`src/rtl/pc_seq_pkg.sv`:
```
// Shared definitions for the PC sequencer: FSM encoding, opcode values,
// instruction field positions and the program_counter control bundle.
package pc_seq_pkg;

   typedef enum logic [2:0] {
      ST_IDLE   = 3'd0,
      ST_FETCH  = 3'd1,
      ST_DECODE = 3'd2,
      ST_UPDATE = 3'd3,
      ST_HALTED = 3'd4
   } state_t;

   // Opcode values found in instr[OPC_MSB:OPC_LSB]; anything else is a NOP.
   localparam logic [3:0] OP_BRF  = 4'h1;
   localparam logic [3:0] OP_BRB  = 4'h2;
   localparam logic [3:0] OP_BZF  = 4'h3;
   localparam logic [3:0] OP_BZB  = 4'h4;
   localparam logic [3:0] OP_HALT = 4'hF;

   // Instruction field positions.
   localparam int OPC_MSB = 15;
   localparam int OPC_LSB = 12;
   localparam int IMM_MSB = 11;
   localparam int IMM_LSB = 0;
   localparam int OPC_W   = OPC_MSB - OPC_LSB + 1;
   localparam int IMM_W   = IMM_MSB - IMM_LSB + 1;

   // One-hot program_counter command; all-zero means "no update".
   typedef struct packed {
      logic inc;
      logic add;
      logic sub;
   } pc_ctrl_t;

   localparam pc_ctrl_t CTRL_NONE = 3'b000;
   localparam pc_ctrl_t CTRL_INC  = 3'b100;
   localparam pc_ctrl_t CTRL_ADD  = 3'b010;
   localparam pc_ctrl_t CTRL_SUB  = 3'b001;

   // Retired-instruction counter step that sticks at all-ones.
   function automatic logic [15:0] sat_inc16(input logic [15:0] v);
      return (v == 16'hFFFF) ? v : v + 16'd1;
   endfunction

endpackage

```
`src/rtl/pc_sequencer_if.sv`:
```
// Instruction-memory fetch port. The sequencer is the master: it raises
// imem_req with imem_addr and waits for imem_ack with imem_rdata.
interface pc_sequencer_if #(
   parameter int ADDR_W = 16,
   parameter int DATA_W = 16
);
   logic              imem_req;
   logic [ADDR_W-1:0] imem_addr;
   logic              imem_ack;
   logic [DATA_W-1:0] imem_rdata;

   modport master (
      output imem_req,
      output imem_addr,
      input  imem_ack,
      input  imem_rdata
   );

   modport slave (
      input  imem_req,
      input  imem_addr,
      output imem_ack,
      output imem_rdata
   );
endinterface

```
`src/rtl/branch_decode.sv`:
```
// Combinational decode of one instruction into a program_counter command:
// which of inc/add/sub to pulse, the offset operand, and whether it is HALT.
module branch_decode
   import pc_seq_pkg::*;
#(
   parameter int ADDR_W = 16
) (
   input  logic [OPC_W-1:0]  opcode,
   input  logic [IMM_W-1:0]  imm,
   input  logic              flag_z,
   output pc_ctrl_t          sel,
   output logic [ADDR_W-1:0] offset,
   output logic              is_halt
);

   logic [ADDR_W-1:0] imm_ext;

   assign imm_ext = ADDR_W'(imm);

   // Map opcode and zero flag onto a single pc command; offset stays 0 for inc.
   always_comb begin
      // NOTE: every output gets a default before the case so no path can
      // leave one unassigned and infer a latch.
      sel     = CTRL_INC;
      offset  = '0;
      is_halt = 1'b0;
      case (opcode)
         OP_BRF: begin
            sel    = CTRL_ADD;
            offset = imm_ext;
         end
         OP_BRB: begin
            sel    = CTRL_SUB;
            offset = imm_ext;
         end
         OP_BZF: begin
            if (flag_z) begin
               sel    = CTRL_ADD;
               offset = imm_ext;
            end
         end
         OP_BZB: begin
            if (flag_z) begin
               sel    = CTRL_SUB;
               offset = imm_ext;
            end
         end
         OP_HALT: begin
            sel     = CTRL_NONE;
            is_halt = 1'b1;
         end
         default: ;
      endcase
   end

endmodule

```
`src/rtl/pc_sequencer.sv`:
```
// Instruction sequencer: fetches a word at the external pc, decodes it and
// issues one inc/add/sub pulse to the external program_counter per
// instruction (FETCH -> DECODE -> UPDATE), stopping for good on HALT.
module pc_sequencer
   import pc_seq_pkg::*;
#(
   parameter int ADDR_W = 16,
   parameter int DATA_W = 16
) (
   input  logic                  clk,
   input  logic                  reset,
   input  logic                  start,
   input  logic [ADDR_W-1:0]     pc,
   input  logic                  flag_z,
   pc_sequencer_if.master        imem,
   output logic                  inc,
   output logic                  add,
   output logic                  sub,
   output logic [ADDR_W-1:0]     offset,
   output logic                  halted,
   output logic [15:0]           instr_count
);

   state_t            state;
   logic [DATA_W-1:0] instr;
   logic              req_q;
   pc_ctrl_t          ctrl_q;

   pc_ctrl_t          dec_sel;
   logic [ADDR_W-1:0] dec_offset;
   logic              dec_halt;

   branch_decode #(
      .ADDR_W (ADDR_W)
   ) u_branch_decode (
      .opcode  (instr[OPC_MSB:OPC_LSB]),
      .imm     (instr[IMM_MSB:IMM_LSB]),
      .flag_z  (flag_z),
      .sel     (dec_sel),
      .offset  (dec_offset),
      .is_halt (dec_halt)
   );

   // The address follows pc combinationally: pc only settles on the edge
   // that enters FETCH, so a registered copy would present the old value.
   assign imem.imem_req  = req_q;
   assign imem.imem_addr = req_q ? pc : '0;

   assign inc = ctrl_q.inc;
   assign add = ctrl_q.add;
   assign sub = ctrl_q.sub;

   // Sequencer FSM with registered request, control pulses, halt and count.
   always_ff @(posedge clk) begin
      // NOTE: all state here is assigned with <= so every register samples
      // the pre-edge values regardless of statement order.
      if (reset) begin
         state       <= ST_IDLE;
         instr       <= '0;
         req_q       <= 1'b0;
         ctrl_q      <= CTRL_NONE;
         offset      <= '0;
         halted      <= 1'b0;
         instr_count <= '0;
      end else begin
         case (state)
            ST_IDLE: begin
               if (start) begin
                  state <= ST_FETCH;
                  req_q <= 1'b1;
               end
            end
            ST_FETCH: begin
               if (imem.imem_ack) begin
                  instr <= imem.imem_rdata;
                  req_q <= 1'b0;
                  state <= ST_DECODE;
               end
            end
            ST_DECODE: begin
               if (dec_halt) begin
                  state       <= ST_HALTED;
                  halted      <= 1'b1;
                  instr_count <= sat_inc16(instr_count);
               end else begin
                  state  <= ST_UPDATE;
                  ctrl_q <= dec_sel;
                  offset <= dec_offset;
               end
            end
            ST_UPDATE: begin
               ctrl_q      <= CTRL_NONE;
               offset      <= '0;
               instr_count <= sat_inc16(instr_count);
               req_q       <= 1'b1;
               state       <= ST_FETCH;
            end
            ST_HALTED: ;
            default: begin
               state  <= ST_IDLE;
               req_q  <= 1'b0;
               ctrl_q <= CTRL_NONE;
               offset <= '0;
            end
         endcase
      end
   end

endmodule

```
`src/flat_wrapper.sv`:
```
// flat-port wrapper written by rule: the top's interface ports become plain ports
module pc_sequencer_flat import pc_seq_pkg::*;
#(
   parameter int ADDR_W = 16,
   parameter int DATA_W = 16
)
  (clk, reset, start, pc, flag_z, inc, add, sub, offset, halted, instr_count, imem_imem_req, imem_imem_addr, imem_imem_ack, imem_imem_rdata);
  pc_sequencer_if #(.ADDR_W(ADDR_W), .DATA_W(DATA_W)) imem_i ();
  input  logic clk;
  input  logic reset;
  input  logic start;
  input  logic [ADDR_W-1:0] pc;
  input  logic flag_z;
  output logic inc;
  output logic add;
  output logic sub;
  output logic [ADDR_W-1:0] offset;
  output logic halted;
  output logic [15:0] instr_count;
  output wire logic [$bits(imem_i.imem_req)-1:0] imem_imem_req;
  output wire logic [$bits(imem_i.imem_addr)-1:0] imem_imem_addr;
  input wire logic [$bits(imem_i.imem_ack)-1:0] imem_imem_ack;
  input wire logic [$bits(imem_i.imem_rdata)-1:0] imem_imem_rdata;
  assign imem_imem_req = imem_i.imem_req;
  assign imem_imem_addr = imem_i.imem_addr;
  assign imem_i.imem_ack = imem_imem_ack;
  assign imem_i.imem_rdata = imem_imem_rdata;
  pc_sequencer #(.ADDR_W(ADDR_W), .DATA_W(DATA_W)) u_core (.clk(clk), .reset(reset), .start(start), .pc(pc), .flag_z(flag_z), .imem(imem_i), .inc(inc), .add(add), .sub(sub), .offset(offset), .halted(halted), .instr_count(instr_count));
endmodule
```
`config.mk`:
```
export PLATFORM = asap7
export DESIGN_NAME = pc_sequencer_flat
export DESIGN_NICKNAME = d
export VERILOG_FILES = /design/src/rtl/pc_seq_pkg.sv /design/src/rtl/pc_sequencer_if.sv /design/src/rtl/branch_decode.sv /design/src/rtl/pc_sequencer.sv /design/src/flat_wrapper.sv
export SDC_FILE = /design/constraint.sdc
export NUM_CORES = 1
export LEC_CHECK = 0
export ABC_CLOCK_PERIOD_IN_PS = 220
export BUFFER_PORTS_ARGS = -buffer_cell BUFx2_ASAP7_75t_R
export CAP_MARGIN = 10
export CORE_MARGIN = 3
export CORE_UTILIZATION = 42
export CORNER = BC
export DETAILED_ROUTE_END_ITERATION = 16
export GPL_ROUTABILITY_DRIVEN = 0
export PLACE_DENSITY = 0.66
export SLEW_MARGIN = 30
export SYNTH_ARGS = -nofsm -noshare
export SYNTH_HDL_FRONTEND = slang
export SYNTH_SLANG_ARGS = --single-unit
```
`constraint.sdc`:
```
# times in ps, capacitances in fF
create_clock -name clk -period 220 [get_ports clk]
set_input_delay 11 -clock clk [delete_from_list [all_inputs] [get_ports clk]]
set_output_delay 11 -clock clk [all_outputs]
set_load 1 [all_outputs]
```
==> results of run 1 <==
## flip-flops by register name (all words and copies together) (netlist names)
| register | count |
|---|---|
| u_core.state | 3 |
| u_core.add | 1 |
| u_core.instr | 16 |
| u_core.sub | 1 |
| u_core.offset | 12 |
| u_core.instr_count | 16 |
| u_core.inc | 1 |
| u_core.halted | 1 |
| u_core.imem.imem_req | 1 |
## critical path: cells and delay by family (launching register included)
family	cells	cell delay, ps
AO/OA/AOI/OAI	2	51
AND/OR/NAND/NOR	3	99
flip-flops	1	45
## metal layers
| metal | track usage (%) | vias to the layer above | wire (microns) |
|---|---|---|---|
| M7 | 0 | - | 0 |
| M6 | 0 | 0 | 0 |
| M5 | 2.72 | 0 | 90 |
| M4 | 2.76 | 66 | 95 |
| M3 | 8.71 | 156 | 388 |
| M2 | 8.50 | 1369 | 309 |
| M1 | - | 1152 | - |
## cell families (layout without fill, tap and decap cells)
family	Yosys count	count (layout)	synth area share (%)
AOI/OAI and AO/OA	66	66	22.4
xor gates and xnor gates	8	8	3.57
buffers and inverters	61	184	9.70
DFF	52	52	42.2
other	1	4	0.122
and+or+nand+nor	81	81	22.0
## power groups by stage
stage / Combinational, mW / Clock (mW) / Sequential, mW
3_3_place_gp: 0.116 / 0 / 0.395
3_5_place_dp: 0.116 / 0 / 0.395
5_1_grt: 0.136 / 0.206 / 0.382
2_1_floorplan: 0.0834 / 0 / 0.394
6_report: 0.129 / 0.196 / 0.381
4_1_cts: 0.130 / 0.199 / 0.381
## layout by cell type, fill, tap and decap left out, drive strengths merged
| master | Yosys | routed |
|---|---|---|
| AND4 | 5 | 5 |
| DFFHQN | 52 | 52 |
| TIELO | 1 | 4 |
| OAI22 | 15 | 15 |
| AND2 | 26 | 26 |
| OAI21 | 2 | 2 |
| AO21 | 12 | 12 |
| NOR2 | 2 | 2 |
| XNOR2 | 7 | 7 |
| OR5 | 2 | 2 |
| OA211 | 21 | 21 |
| AND5 | 2 | 2 |
| BUF | 19 | 140 |
| INV | 42 | 44 |
| XOR2 | 1 | 1 |
| AOI21 | 5 | 5 |
| OA21 | 6 | 6 |
| AOI211 | 4 | 4 |
| OR3 | 3 | 3 |
| OR4 | 9 | 9 |
| OR2 | 1 | 1 |
| NOR3 | 3 | 3 |
| AO211 | 1 | 1 |
| AND3 | 9 | 9 |
| NAND2 | 19 | 19 |
## final cells by class
type                    instances  area share (%)
well taps                      66            4.07
tie cells                       4           0.370
repair buffers                134            21.4
multi-input cells             155            36.5
inverters                      42            3.89
clock inverters                 2           0.463
flip-flops and latches         52            32.1
clock buffers                   6            1.27
## per-stage QoR
step	instances	worst slack [ps]	instance area [sq um]	hold WS [ps]
floorplan	272	11.9	36.1	21.6
global placement	418	12.6	43.9	31.9
detailed placement	418	14.2	43.9	31.6
CTS	461	10.8	47.3	1.79
global route	461	3.16	47.3	1.69
finish	461	10.0	47.3	2.14
## worst max-delay path by stage
stage / endpoint / slack [ps] / depth (start not counted)
2_1_floorplan: u_core.instr_count[5] / 12 / 5
3_3_place_gp: u_core.instr_count[8] / 13 / 5
3_5_place_dp: u_core.instr_count[5] / 14 / 5
4_1_cts: u_core.instr_count[7] / 11 / 5
5_1_grt: u_core.instr_count[7] / 3 / 5
6_report: u_core.instr_count[7] / 10 / 5
==> results.md, run 1 <==
Critical path:
- Counting stages on the worst path, the most repeated cell is AOI211x1_ASAP7_75t_R.
- Walking the worst path, the cells encountered are OR4x2 -> AOI211x1 -> NAND2x1 -> OR5x1 -> AOI211x1.
- In this run the critical register-to-register path is launched from u_core.instr[15].
- Across all register-to-register paths, the minimum setup slack is 10 ps.
- The path depth of the worst reg2reg path is 5.
- The critical path in this run is classified as reg2reg.
- The critical path endpoint category is a register.
- In this design, the stage delay of the slowest critical-path cell is 45 ps.
- The nature of the critical path startpoint is a register.
- Data arrives at the worst endpoint at approximately 240 ps.
- Of all nets on the critical path, the largest fanout is 9.
- The terminus of the critical flop-to-flop path is u_core.instr_count[7].
- The required arrival time at the worst endpoint is 252 ps.
- The cell with the largest stage delay on the worst path is DFFHQNx1_ASAP7_75t_R.
- In this run the worst setup path begins at u_core.instr[15].

Routing:
- For this run, the detailed router's first-pass iteration total came to 4.
- The routed layout has 2,743 vias.
- The DRC violation count after routing is 0.
- The routed wirelength normalized by instance count is 1.92 microns.
- The count of nets left with antenna violations after detail routing is 0.
- The number of DRC markers after the initial detailed-route iteration is 51.
- In the routed layout, each cell is associated on average with a via count of 5.95.
- Wires add up to about 880 microns.

Clock tree:
- In this run, post-CTS repair resized a total of 0 instances.
- The hold buffer count at CTS is 35.
- The tree is rooted in a BUFx2_ASAP7_75t_R.
- The number of sinks driven by the clock tree is 52.
- The clock passes through at most 2 buffers.
- The number of buffers added by the clock tree synthesis step is 5.
- The TritonCTS clock tree is built.
- For the worst-skew pair, the clock arrives at the later sink with an insertion delay of approximately 44 ps.
- After clock tree synthesis, the clock-pin slew on the worst setup and hold paths is 35 ps.
- The buffers inserted during post-CTS setup optimization is 0.
- The number of levels the H-tree was split into is 2.

Floorplan:
- The row count is 33.
- The top-level port count is 90.
- The horizontal die dimension is about 15 microns.
- The core outline area is about 82 sq um.
- Once the floorplan was initialized, standard cells occupied 43.9% of the core.
- The die boundary height is around 15 microns.
- The die area is between 200 and 250 sq um.

Global routing:
- The global route total overflow is 0.
- The via count of the first global-routing pass is 2,688.
- Entering global routing, the biggest net connects 29 pins.
- Global routing used 4.61% of the available tracks across all layers.
- The first-pass GRT wire length is 1.37 mm.

Run:
- Max-cap violations in this run came to 0.

Synthesis:
- For this run, the number of Yosys warnings is 1.
- The biggest area consumer among synthesized cells is DFFHQNx1_ASAP7_75t_R.
- After synthesis, the most frequently instantiated cells are 52 x DFFHQNx1_ASAP7_75t_R, 42 x INVx1_ASAP7_75t_R, 25 x AND2x2_ASAP7_75t_R.
- The cell count after synthesis came out at 269.
- The total standard cell area after synthesis is 35.9 sq um.
- Sorting the synthesized cells by area gives the leading types as DFFHQNx1_ASAP7_75t_R 42%, OA211x2_ASAP7_75t_R 6.8%, AND2x2_ASAP7_75t_R 6.1%.
- The fraction of post-synthesis cell area in the top cell type by area is 42.2%.
- The fraction of registers with async set or reset after synthesis is 0%.
- Among all flip-flop cells after synthesis, the most frequent one is DFFHQNx1_ASAP7_75t_R.
- The sequential fraction of the synthesis area is between 40% and 50%.
- The number of different library cells used by synthesis comes to 34.
- Counting flops and latches in the post-synthesis netlist gives 52.
- The average instance in the mapped netlist occupies 0.134 sq um.
- In the post-synthesis netlist, the cell with the most instances is DFFHQNx1_ASAP7_75t_R.

STA:
- Setup repair after global routing left no endpoint under its margin.
- The total setup violations reported at the end of the flow is 0.
- The transition at the pin with the smallest max-transition slack is 81.0 ps.
- The shortest period the worst path allows is 210 ps.
- The number of pins exceeding their max-slew limit in the final report is 0.
- The final critical path takes up 95.4% of the cycle.
- In the final timing run, aggregate negative setup slack is 0 ps.
- Headroom to the max-slew limit came out at 74.7%.
- The number of endpoints with negative hold slack in the final report is 0.
- The worst setup skew after layout is 4.81 ps.
- The maximum achievable frequency is between 4000 and 5000 MHz.

Pwr:
- The areal power density over the cells is 14,900 nW/um^2.
- Of the total power, the clock network draws 27.7%.
- Net switching is about 27% of the power.
- The peak supply drop is 3.94 mV.
- The overall power after layout is 0.706 mW.
- Per report_power, the combinational group accounts for 18.3% of the total.
- Cell internal power was estimated by the tool at 0.515 mW.
- The net switching component of the power is 0.190 mW.
- Sequential cells burn 54.0% of the power.
- Summed over all cells, the static leakage comes to 29.7 nW.

Hold path:
- The worst-case hold path end point is u_core.inc.
- The depth of the worst hold-timing path is 5.
- The start point of the worst hold path is flag_z.
- In this run the worst hold path is classified as in2reg.

Cells and area:
- The core occupancy in the finished layout is about 58%.
- The net count reported at finish is 431.
- In the final layout, the multi-input gates occupy 17.2 sq um.
- The layout has 448 filler cells.
- The number of antenna diodes is 0.
- The layout-stage area growth over the synthesis result is 31.5%.
- The share of cells above drive strength 1 is 54.4%.
- Across the whole layout, storage elements account for 15.2 sq um.

Run status:
- The run finished with clean final reports.

Placed design:
- After legalization and detailed placement, the total HPWL measured just over 700 microns.
- The number of buffers added on ports is 85.
(Power assumes the default switching activity.)
==> run 2, diff against run 1 <==
--- a/config.mk
+++ b/config.mk
@@ -13,6 +13,7 @@
 export CORNER = BC
 export DETAILED_ROUTE_END_ITERATION = 16
 export GPL_ROUTABILITY_DRIVEN = 0
+export GPL_TIMING_DRIVEN = 0
 export PLACE_DENSITY = 0.66
 export SLEW_MARGIN = 30
 export SYNTH_ARGS = -nofsm -noshare
==> run 2 against run 1 <==
Final area is 2.1% higher. Via count is 1.4% higher. Clock power is 21% higher. Cell count is 1.3% higher. Largest power group unchanged.
==> results.md, run 2 (synthesis gave the netlist of run 1 again) <==
Cells and area:
- The area growth from synthesis to layout is 34.2%.
- The filler cell count is approximately 470.
- The net count reported at finish is 437.
- In the layout the commonest cells are 135 x BUFx2_ASAP7_75t_R, 51 x DFFHQNx1_ASAP7_75t_R, 42 x INVx1_ASAP7_75t_R, 25 x AND2x2_ASAP7_75t_R, 21 x OA211x2_ASAP7_75t_R.
- In the final layout, the registers with the most flip-flops are u_core.instr x16, u_core.instr_count x16, u_core.offset x12.
- The library cell used most frequently in the layout, excluding fill and tap cells, is BUFx2_ASAP7_75t_R.
- The footprint of the flip-flops and latches is ~15 sq um.
- 0 antenna diodes ended up in the layout.
- The count of non-filler cells in the finished layout is 467.
- The share of cells above drive strength 1 is 55.6%.
- Summing all multi-input logic gate instances after layout gives 17.3 sq um.

Critical path:
- The capture point of the critical path is u_core.offset[1].
- The startpoint of the worst setup timing path is u_core.instr[13].
- The critical path endpoint category is a register.
- The path depth of the worst reg2reg path is 6.
- The signal arrival time at the worst endpoint is 247 ps.
- The type of the worst setup path is reg2reg.
- Traced cell by cell, the critical path runs through OR4x2 -> OR3x4 -> AO21x1 -> BUFx3 -> BUFx6f -> OAI22x1.
- The worst register-to-register path ends at u_core.offset[1].
- The maximum fanout along the worst path is 10.
- The required arrival time at the worst endpoint is 254 ps.
- On the critical path, the stage with the largest delay is an instance of DFFHQNx2_ASAP7_75t_R.
- The kind of cell adding the most delay to the critical path is simple AND/OR/NAND/NOR gates.
- The nature of the critical path startpoint is a register.
- The startpoint identified for the worst register-to-register timing path is u_core.instr[13].
- The peak per-stage delay on the critical path is 54 ps.
- The number of buffers and inverters on the critical path is 2.
- The setup slack of the most critical reg-to-reg path is 7 ps.
- The logic depth of the worst path, buffers included is 6.

Global routing:
- The first-pass GRT wire length is 1.35 mm.
- The total overflow left after global routing is 0.
- The pin count of the biggest net entering global routing is 19.
- Global routing consumed, over all layers together, 4.58% of the routing resources.
- The via count of the first global-routing pass came to roughly 2,600.

Placed design:
- After legalization and detailed placement, the total HPWL measured 726 microns.
- The number of buffers added on ports is 83.
- After detailed placement, the design holds a cell count of 421.

Clock tree:
- The TritonCTS clock tree is built.
- The number of buffers added by the clock tree synthesis step is 5.
- The number of sinks driven by the clock tree is 52.
- The clock insertion delay at the later pin of the skew report is 46 ps.
- The number of levels the H-tree was split into is 2.
- Clock-pin slew was measured on the worst setup and hold paths at 38 ps.
- No sink is reached through more buffers than the 2 on the longest clock path.
- The root cell of the clock tree is BUFx2_ASAP7_75t_R.

Pwr:
- The areal power density over the cells is 15,500 nW/um^2.
- The analysis attributes to cell leakage a power of around 30 nW.
- The overall power after layout is 0.750 mW.
- The peak supply drop is about 4.8 mV.

STA:
- The headroom to the max-slew limit is just under 90%.
- For this run, the top clock speed supported by timing is ~4700 MHz.
- The transition at the pin with the smallest max-transition slack is 43.5 ps.
- Setup repair after global routing left no endpoint under its margin.
- The worst path uses 96.6% of the clock period.
- The shortest period the worst path allows is 213 ps.
- The number of pins exceeding their max-slew limit in the final report is 0.
- Clock skew on the completed layout was measured at 5.45 ps.
- The number of endpoints with negative hold slack in the final report was 0.
- Setup violations remaining at the end of the flow were counted as 0.

Routing:
- In this run the remaining antenna-violating nets after routing total 0.
- After detailed routing, the average wire length per cell comes to roughly 1.9 microns.
- The final routed wirelength across all metal layers is 893 microns.
- The DRC violation count after routing is 0.
- Across all layers, the routed design uses approximately 2,800 vias.
- The number of DRC markers after the initial detailed-route iteration is 27.
- For this run, the detailed router's first-pass iteration total came to 4.
- The ratio of routed vias to standard cells is 5.96.

Run:
- Max-cap violations in this run came to 0.

Floorplan:
- The core outline area is roughly 82 sq um.
- The die area is 233 sq um.
- In this run the count of I/O pins placed on the die edge is 90.
- The horizontal die dimension is 15.3 microns.
- The initial standard-cell utilization of the core is 43.9%.
- The row count is 33.
- From bottom edge to top edge, the die measures 15.3 microns.

Hold path:
- The worst hold path class is in2reg.
- The depth of the worst hold-timing path is 5.

Run status:
- The run finished with clean final reports.
[run 2: cell types whose count changed in the layout (fill, tap and decap cells not counted), sizes merged]
| cell | before | now |
|---|---|---|
| CKINVDC | 0 | 1 |
| INV | 44 | 43 |
| BUF | 140 | 146 |
[run 2: worst min path at each step]
stage / startpoint / end
after floorplan: reset / u_core.halted
after global placement: reset / u_core.instr_count[15]
after detailed placement: reset / u_core.halted
after CTS: flag_z / u_core.inc
after global routing: flag_z / u_core.inc
final: flag_z / u_core.inc
[run 2: final cells by class]
type	instances	share of cell area, %
sequential	52	31.5
buffer	19	3.41
clock buffer	6	1.66
inverter	42	3.81
clock inverter	2	0.937
tap	66	3.99
tie	4	0.363
multi-input combinational	155	35.9
timing repair buffer	121	18.5
[run 2: power by group]
part | switching, mW | internal [mW] | leakage (nW) | total (mW)
Combinational | 0.0576 | 0.0742 | 20.9 | 0.132
Clock | 0.133 | 0.103 | 0.871 | 0.237
Sequential | 0.00973 | 0.371 | 8.59 | 0.381
[run 2: worst reg2reg max path: stages, from the launching register on]
cell and delay [ps]:
DFFHQNx2_ASAP7_75t_R 54, OR4x2_ASAP7_75t_R 42, OR3x4_ASAP7_75t_R 36, AO21x1_ASAP7_75t_R 15
BUFx3_ASAP7_75t_R 19, BUFx6f_ASAP7_75t_R 22, OAI22x1_ASAP7_75t_R 14
[run 2: timing repair]
action | in CTS | in global routing
cloned | 0 | 0
hold buffers | 35 | 0
setup endpoints to repair | 7 | 7
setup buffers | 1 | 2
hold endpoints to repair | 25 | 0
pin swaps | 1 | 0
gates resized for setup | 0 | 2
[run 2: per-stage QoR]
| step | utilization [%] | TNS (ps) | setup WS [ps] | area (sq um) | hold slack [ps] |
|---|---|---|---|---|---|
| CTS | 58.7 | 0 | 5.20 | 48.0 | 0.0463 |
| floorplan | - | 0 | 11.9 | 36.1 | 21.6 |
| global route | 59.0 | 0 | 2.09 | 48.2 | 0.890 |
| finish | 59.0 | 0 | 7.48 | 48.2 | 1.49 |
| detailed placement | 53.9 | -4.49 | -1.88 | 44.0 | 23.9 |
| global placement | 53.9 | -10.3 | -4.04 | 44.0 | 24.2 |
[run 2: per-layer routing]
layer	vias up	part of all wire (%)	wire, microns	track usage [%]
M6	0	0	0	0
M4	64	11	101	2.86
M2	1423	34	308	8.42
M1	1164	-	-	-
M7	-	0	0	0
M3	131	42	379	8.33
M5	0	12	103	3.06
==> run 3, diff against run 2 <==
==> constraint.sdc (replaced) <==
# times in ps, capacitances in fF
create_clock -name clk -period 220 [get_ports clk]
set_input_delay 22 -clock clk [delete_from_list [all_inputs] [get_ports clk]]
set_output_delay 22 -clock clk [all_outputs]
set_load 1 [all_outputs]
==> run 3 against run 2 <==
Flip-flop and latch count stayed put. Clock skew hardly changed. Combinational power is 5% lower. Sequential power hardly changed. Via count is 3.6% lower. Hold slack better by 3.7 ps. Highest routed layer unchanged. Critical path depth stayed put. Core utilization is 1.4 points lower. Sequential share of layout area is 0.78 points higher. Critical endpoint is now u_core.offset[7]. Worst setup slack better by 0.85 ps. Count of clock-buffer cells in the layout stayed put.
==> results.md, run 3 (synthesis gave the netlist of run 1 again) <==
Routing:
- Summing over every cut layer, the via total after detailed routing is between 2,000 and 3,000.
- The DRC violation count after routing is 0.
- The number of iterations in the first detailed-routing pass is 6.
- The final routed wirelength across all metal layers is 884 microns.
- The routed wirelength normalized by instance count is approximately 2.0 microns.
- The ratio of routed vias to standard cells is roughly 5.9.
- The detailed router finished its first iteration with 36 violations.
- The count of nets left with antenna violations after detail routing is 0.

Run status:
- The flow ran to the end, and the final reports show no timing, DRC or antenna violations.

Cells and area:
- Leaving out fill and tap cells, the most frequent cells in the layout are 119 x BUFx2_ASAP7_75t_R, 51 x DFFHQNx1_ASAP7_75t_R, 42 x INVx1_ASAP7_75t_R, 25 x AND2x2_ASAP7_75t_R, 21 x OA211x2_ASAP7_75t_R.
- The post-route netlist has 53.8% of its cells at a drive strength greater than 1.
- The leading cell type in the layout, fill and taps excluded is BUFx2_ASAP7_75t_R.
- The final layout contains 421 nets.
- The largest registers in the layout are u_core.instr x16, u_core.instr_count x16, u_core.offset x12.
- The layout-stage area growth over the synthesis result is 31.0%.
- The number of antenna diodes is 0.

Global routing:
- The first-pass GRT wire length is 1.33 mm.
- Summed over all layers, the global routing overflow is 0.
- In the global route stage, overall resource usage came out at 4.53%.
- The via count of the first global-routing pass is 2,540.
- Entering global routing, the biggest net connects 19 pins.

STA:
- The shortest period the worst path allows is 212 ps.
- The number of endpoints with negative hold slack in the final report was 0.
- The number of pins exceeding their max-slew limit in the final report came to 0.
- The transition at the pin with the smallest max-transition slack is 43.1 ps.
- Setup violations remaining at the end of the flow were counted as 0.
- The maximum achievable frequency is roughly 4700 MHz.
- The final total negative setup slack is 0 ps.
- The post-route clock period utilization is 96.2%.
- Setup repair after global routing left no endpoint under its margin.
- The headroom to the max-slew limit is 86.5%.
- On the final layout, the worst clock skew is 5.43 ps.

Floorplan:
- The core outline area is 81.8 sq um.
- From bottom edge to top edge, the die measures ~15 microns.
- The initial standard-cell utilization of the core is between 40 and 50%.
- The die covers 233 sq um.
- After floorplanning, the core was divided into 33 placement rows.
- Measured along the x axis, the die boundary spans 15.3 microns.
- The top-level port count is 90.

Pwr:
- The leakage power of the design is between 20 and 30 nW.
- IR analysis of the VDD net gives a maximum drop of 4.76 mV.
- For this design the ratio of total power to cell area is 15,800 nW/um^2.
- The overall power after layout is 0.743 mW.

Critical path:
- Data arrives at the worst endpoint at 246 ps.
- The setup slack of the most critical reg-to-reg path is 8 ps.
- The nature of the critical path startpoint is a register.
- The cell with the largest stage delay on the worst path is DFFHQNx2_ASAP7_75t_R.
- The number of buffers and inverters on the critical path is 2.
- The worst setup path is captured at a register.
- Broken down by cell family, the worst path's largest delay share belongs to simple AND/OR/NAND/NOR gates.
- The maximum fanout along the worst path is 10.
- The critical path goes through OR4x2 -> OR3x4 -> AO21x1 -> BUFx3 -> BUFx6f -> OAI22x1.
- The type of the worst setup path is reg2reg.
- On the worst path, the slowest cell contributes a delay of 54 ps.
- The required arrival time at the worst endpoint is roughly 250 ps.

Clock tree:
- Clock-pin slew was measured on the worst setup and hold paths at 41 ps.
- TritonCTS built the clock tree.
- The number of buffers between clock root and the deepest sink is 2.
- The number of buffers added by the clock tree synthesis step is 5.
- The number of sinks driven by the clock tree is 52.
- Clock tree synthesis selected as its root buffer the cell BUFx2_ASAP7_75t_R.
- The number of levels the H-tree was split into is 2.
- At the later pin of the worst-skew pair, clock insertion delay measures 46 ps.

Run:
- The tool flagged a number of max-cap violations equal to 0.

Hold path:
- The worst hold path class is in2reg.

Placed design:
- The number of buffers added on ports is between 80 and 90.
- The HPWL after detailed placement is 726 microns.
-- run 3: cell count changes in the layout (fill, tap and decap cells not counted), sizes merged --
cell / change
BUF: -16
-- run 3: worst register-to-register path, stage delays in order (launching register included) --
cell and delay (ps):
DFFHQNx2_ASAP7_75t_R 54, OR4x2_ASAP7_75t_R 42, OR3x4_ASAP7_75t_R 36, AO21x1_ASAP7_75t_R 15, BUFx3_ASAP7_75t_R 19, BUFx6f_ASAP7_75t_R 23, OAI22x1_ASAP7_75t_R 13
-- run 3: final cells by class --
type                       instances  area (sq um)
clock buffer                       6         0.802
tie                                4         0.175
clock inverter                     2         0.452
multi-input combinational        155          17.3
timing repair buffer             105          7.76
buffer                            19          1.65
fill                             462          34.7
inverter                          42          1.84
sequential                        52          15.2
tap                               66          1.92
-- run 3: metrics by stage --
step / worst slack, ps / area (sq um) / cells / hold WS [ps] / util [%]
finish: 8.33 / 47.1 / 451 / 5.22 / 57.6
global route: 2.09 / 47.1 / 451 / 1.40 / 57.6
CTS: 5.20 / 46.8 / 449 / 4.72 / 57.3
detailed placement: -1.88 / 44.0 / 421 / 34.9 / 53.9
global placement: -4.04 / 44.0 / 421 / 35.2 / 53.9
floorplan: 11.9 / 36.1 / 272 / 32.6 / -
-- run 3: per-layer routing --
layer  global-route usage (%)  routed length (microns)  up-vias
M1                          -                        -     1132
M2                       8.32                      306     1349
M3                       8.22                      371      138
M4                       2.86                      104       64
M5                       3.03                      102        0
M6                          0                        0        0
M7                          0                        0        -
-- run 3: where the power goes --
group          switching [mW]  internal (mW)  total [mW]
clock network           0.133          0.103       0.237
registers             0.00971          0.371       0.381
logic                  0.0561         0.0694       0.126
-- run 3: timing repair --
| action | 4_1_cts | 5_1_grt |
|---|---|---|
| hold buffers | 19 | 0 |
| gates resized for setup | 0 | 2 |
| pin swaps | 1 | 0 |
| setup buffers | 1 | 2 |
| hold endpoints to repair | 24 | 0 |
| endpoints found under the setup margin | 7 | 7 |
-- run 3: worst paths after layout --
path | from | to | depth (start not counted)
max | u_core.instr[13] | u_core.offset[7] | 6
min | imem_imem_rdata[8] | u_core.instr[8] | 3
max reg2reg | u_core.instr[13] | u_core.offset[7] | 6
min reg2reg | u_core.instr[5] | u_core.offset[5] | 1
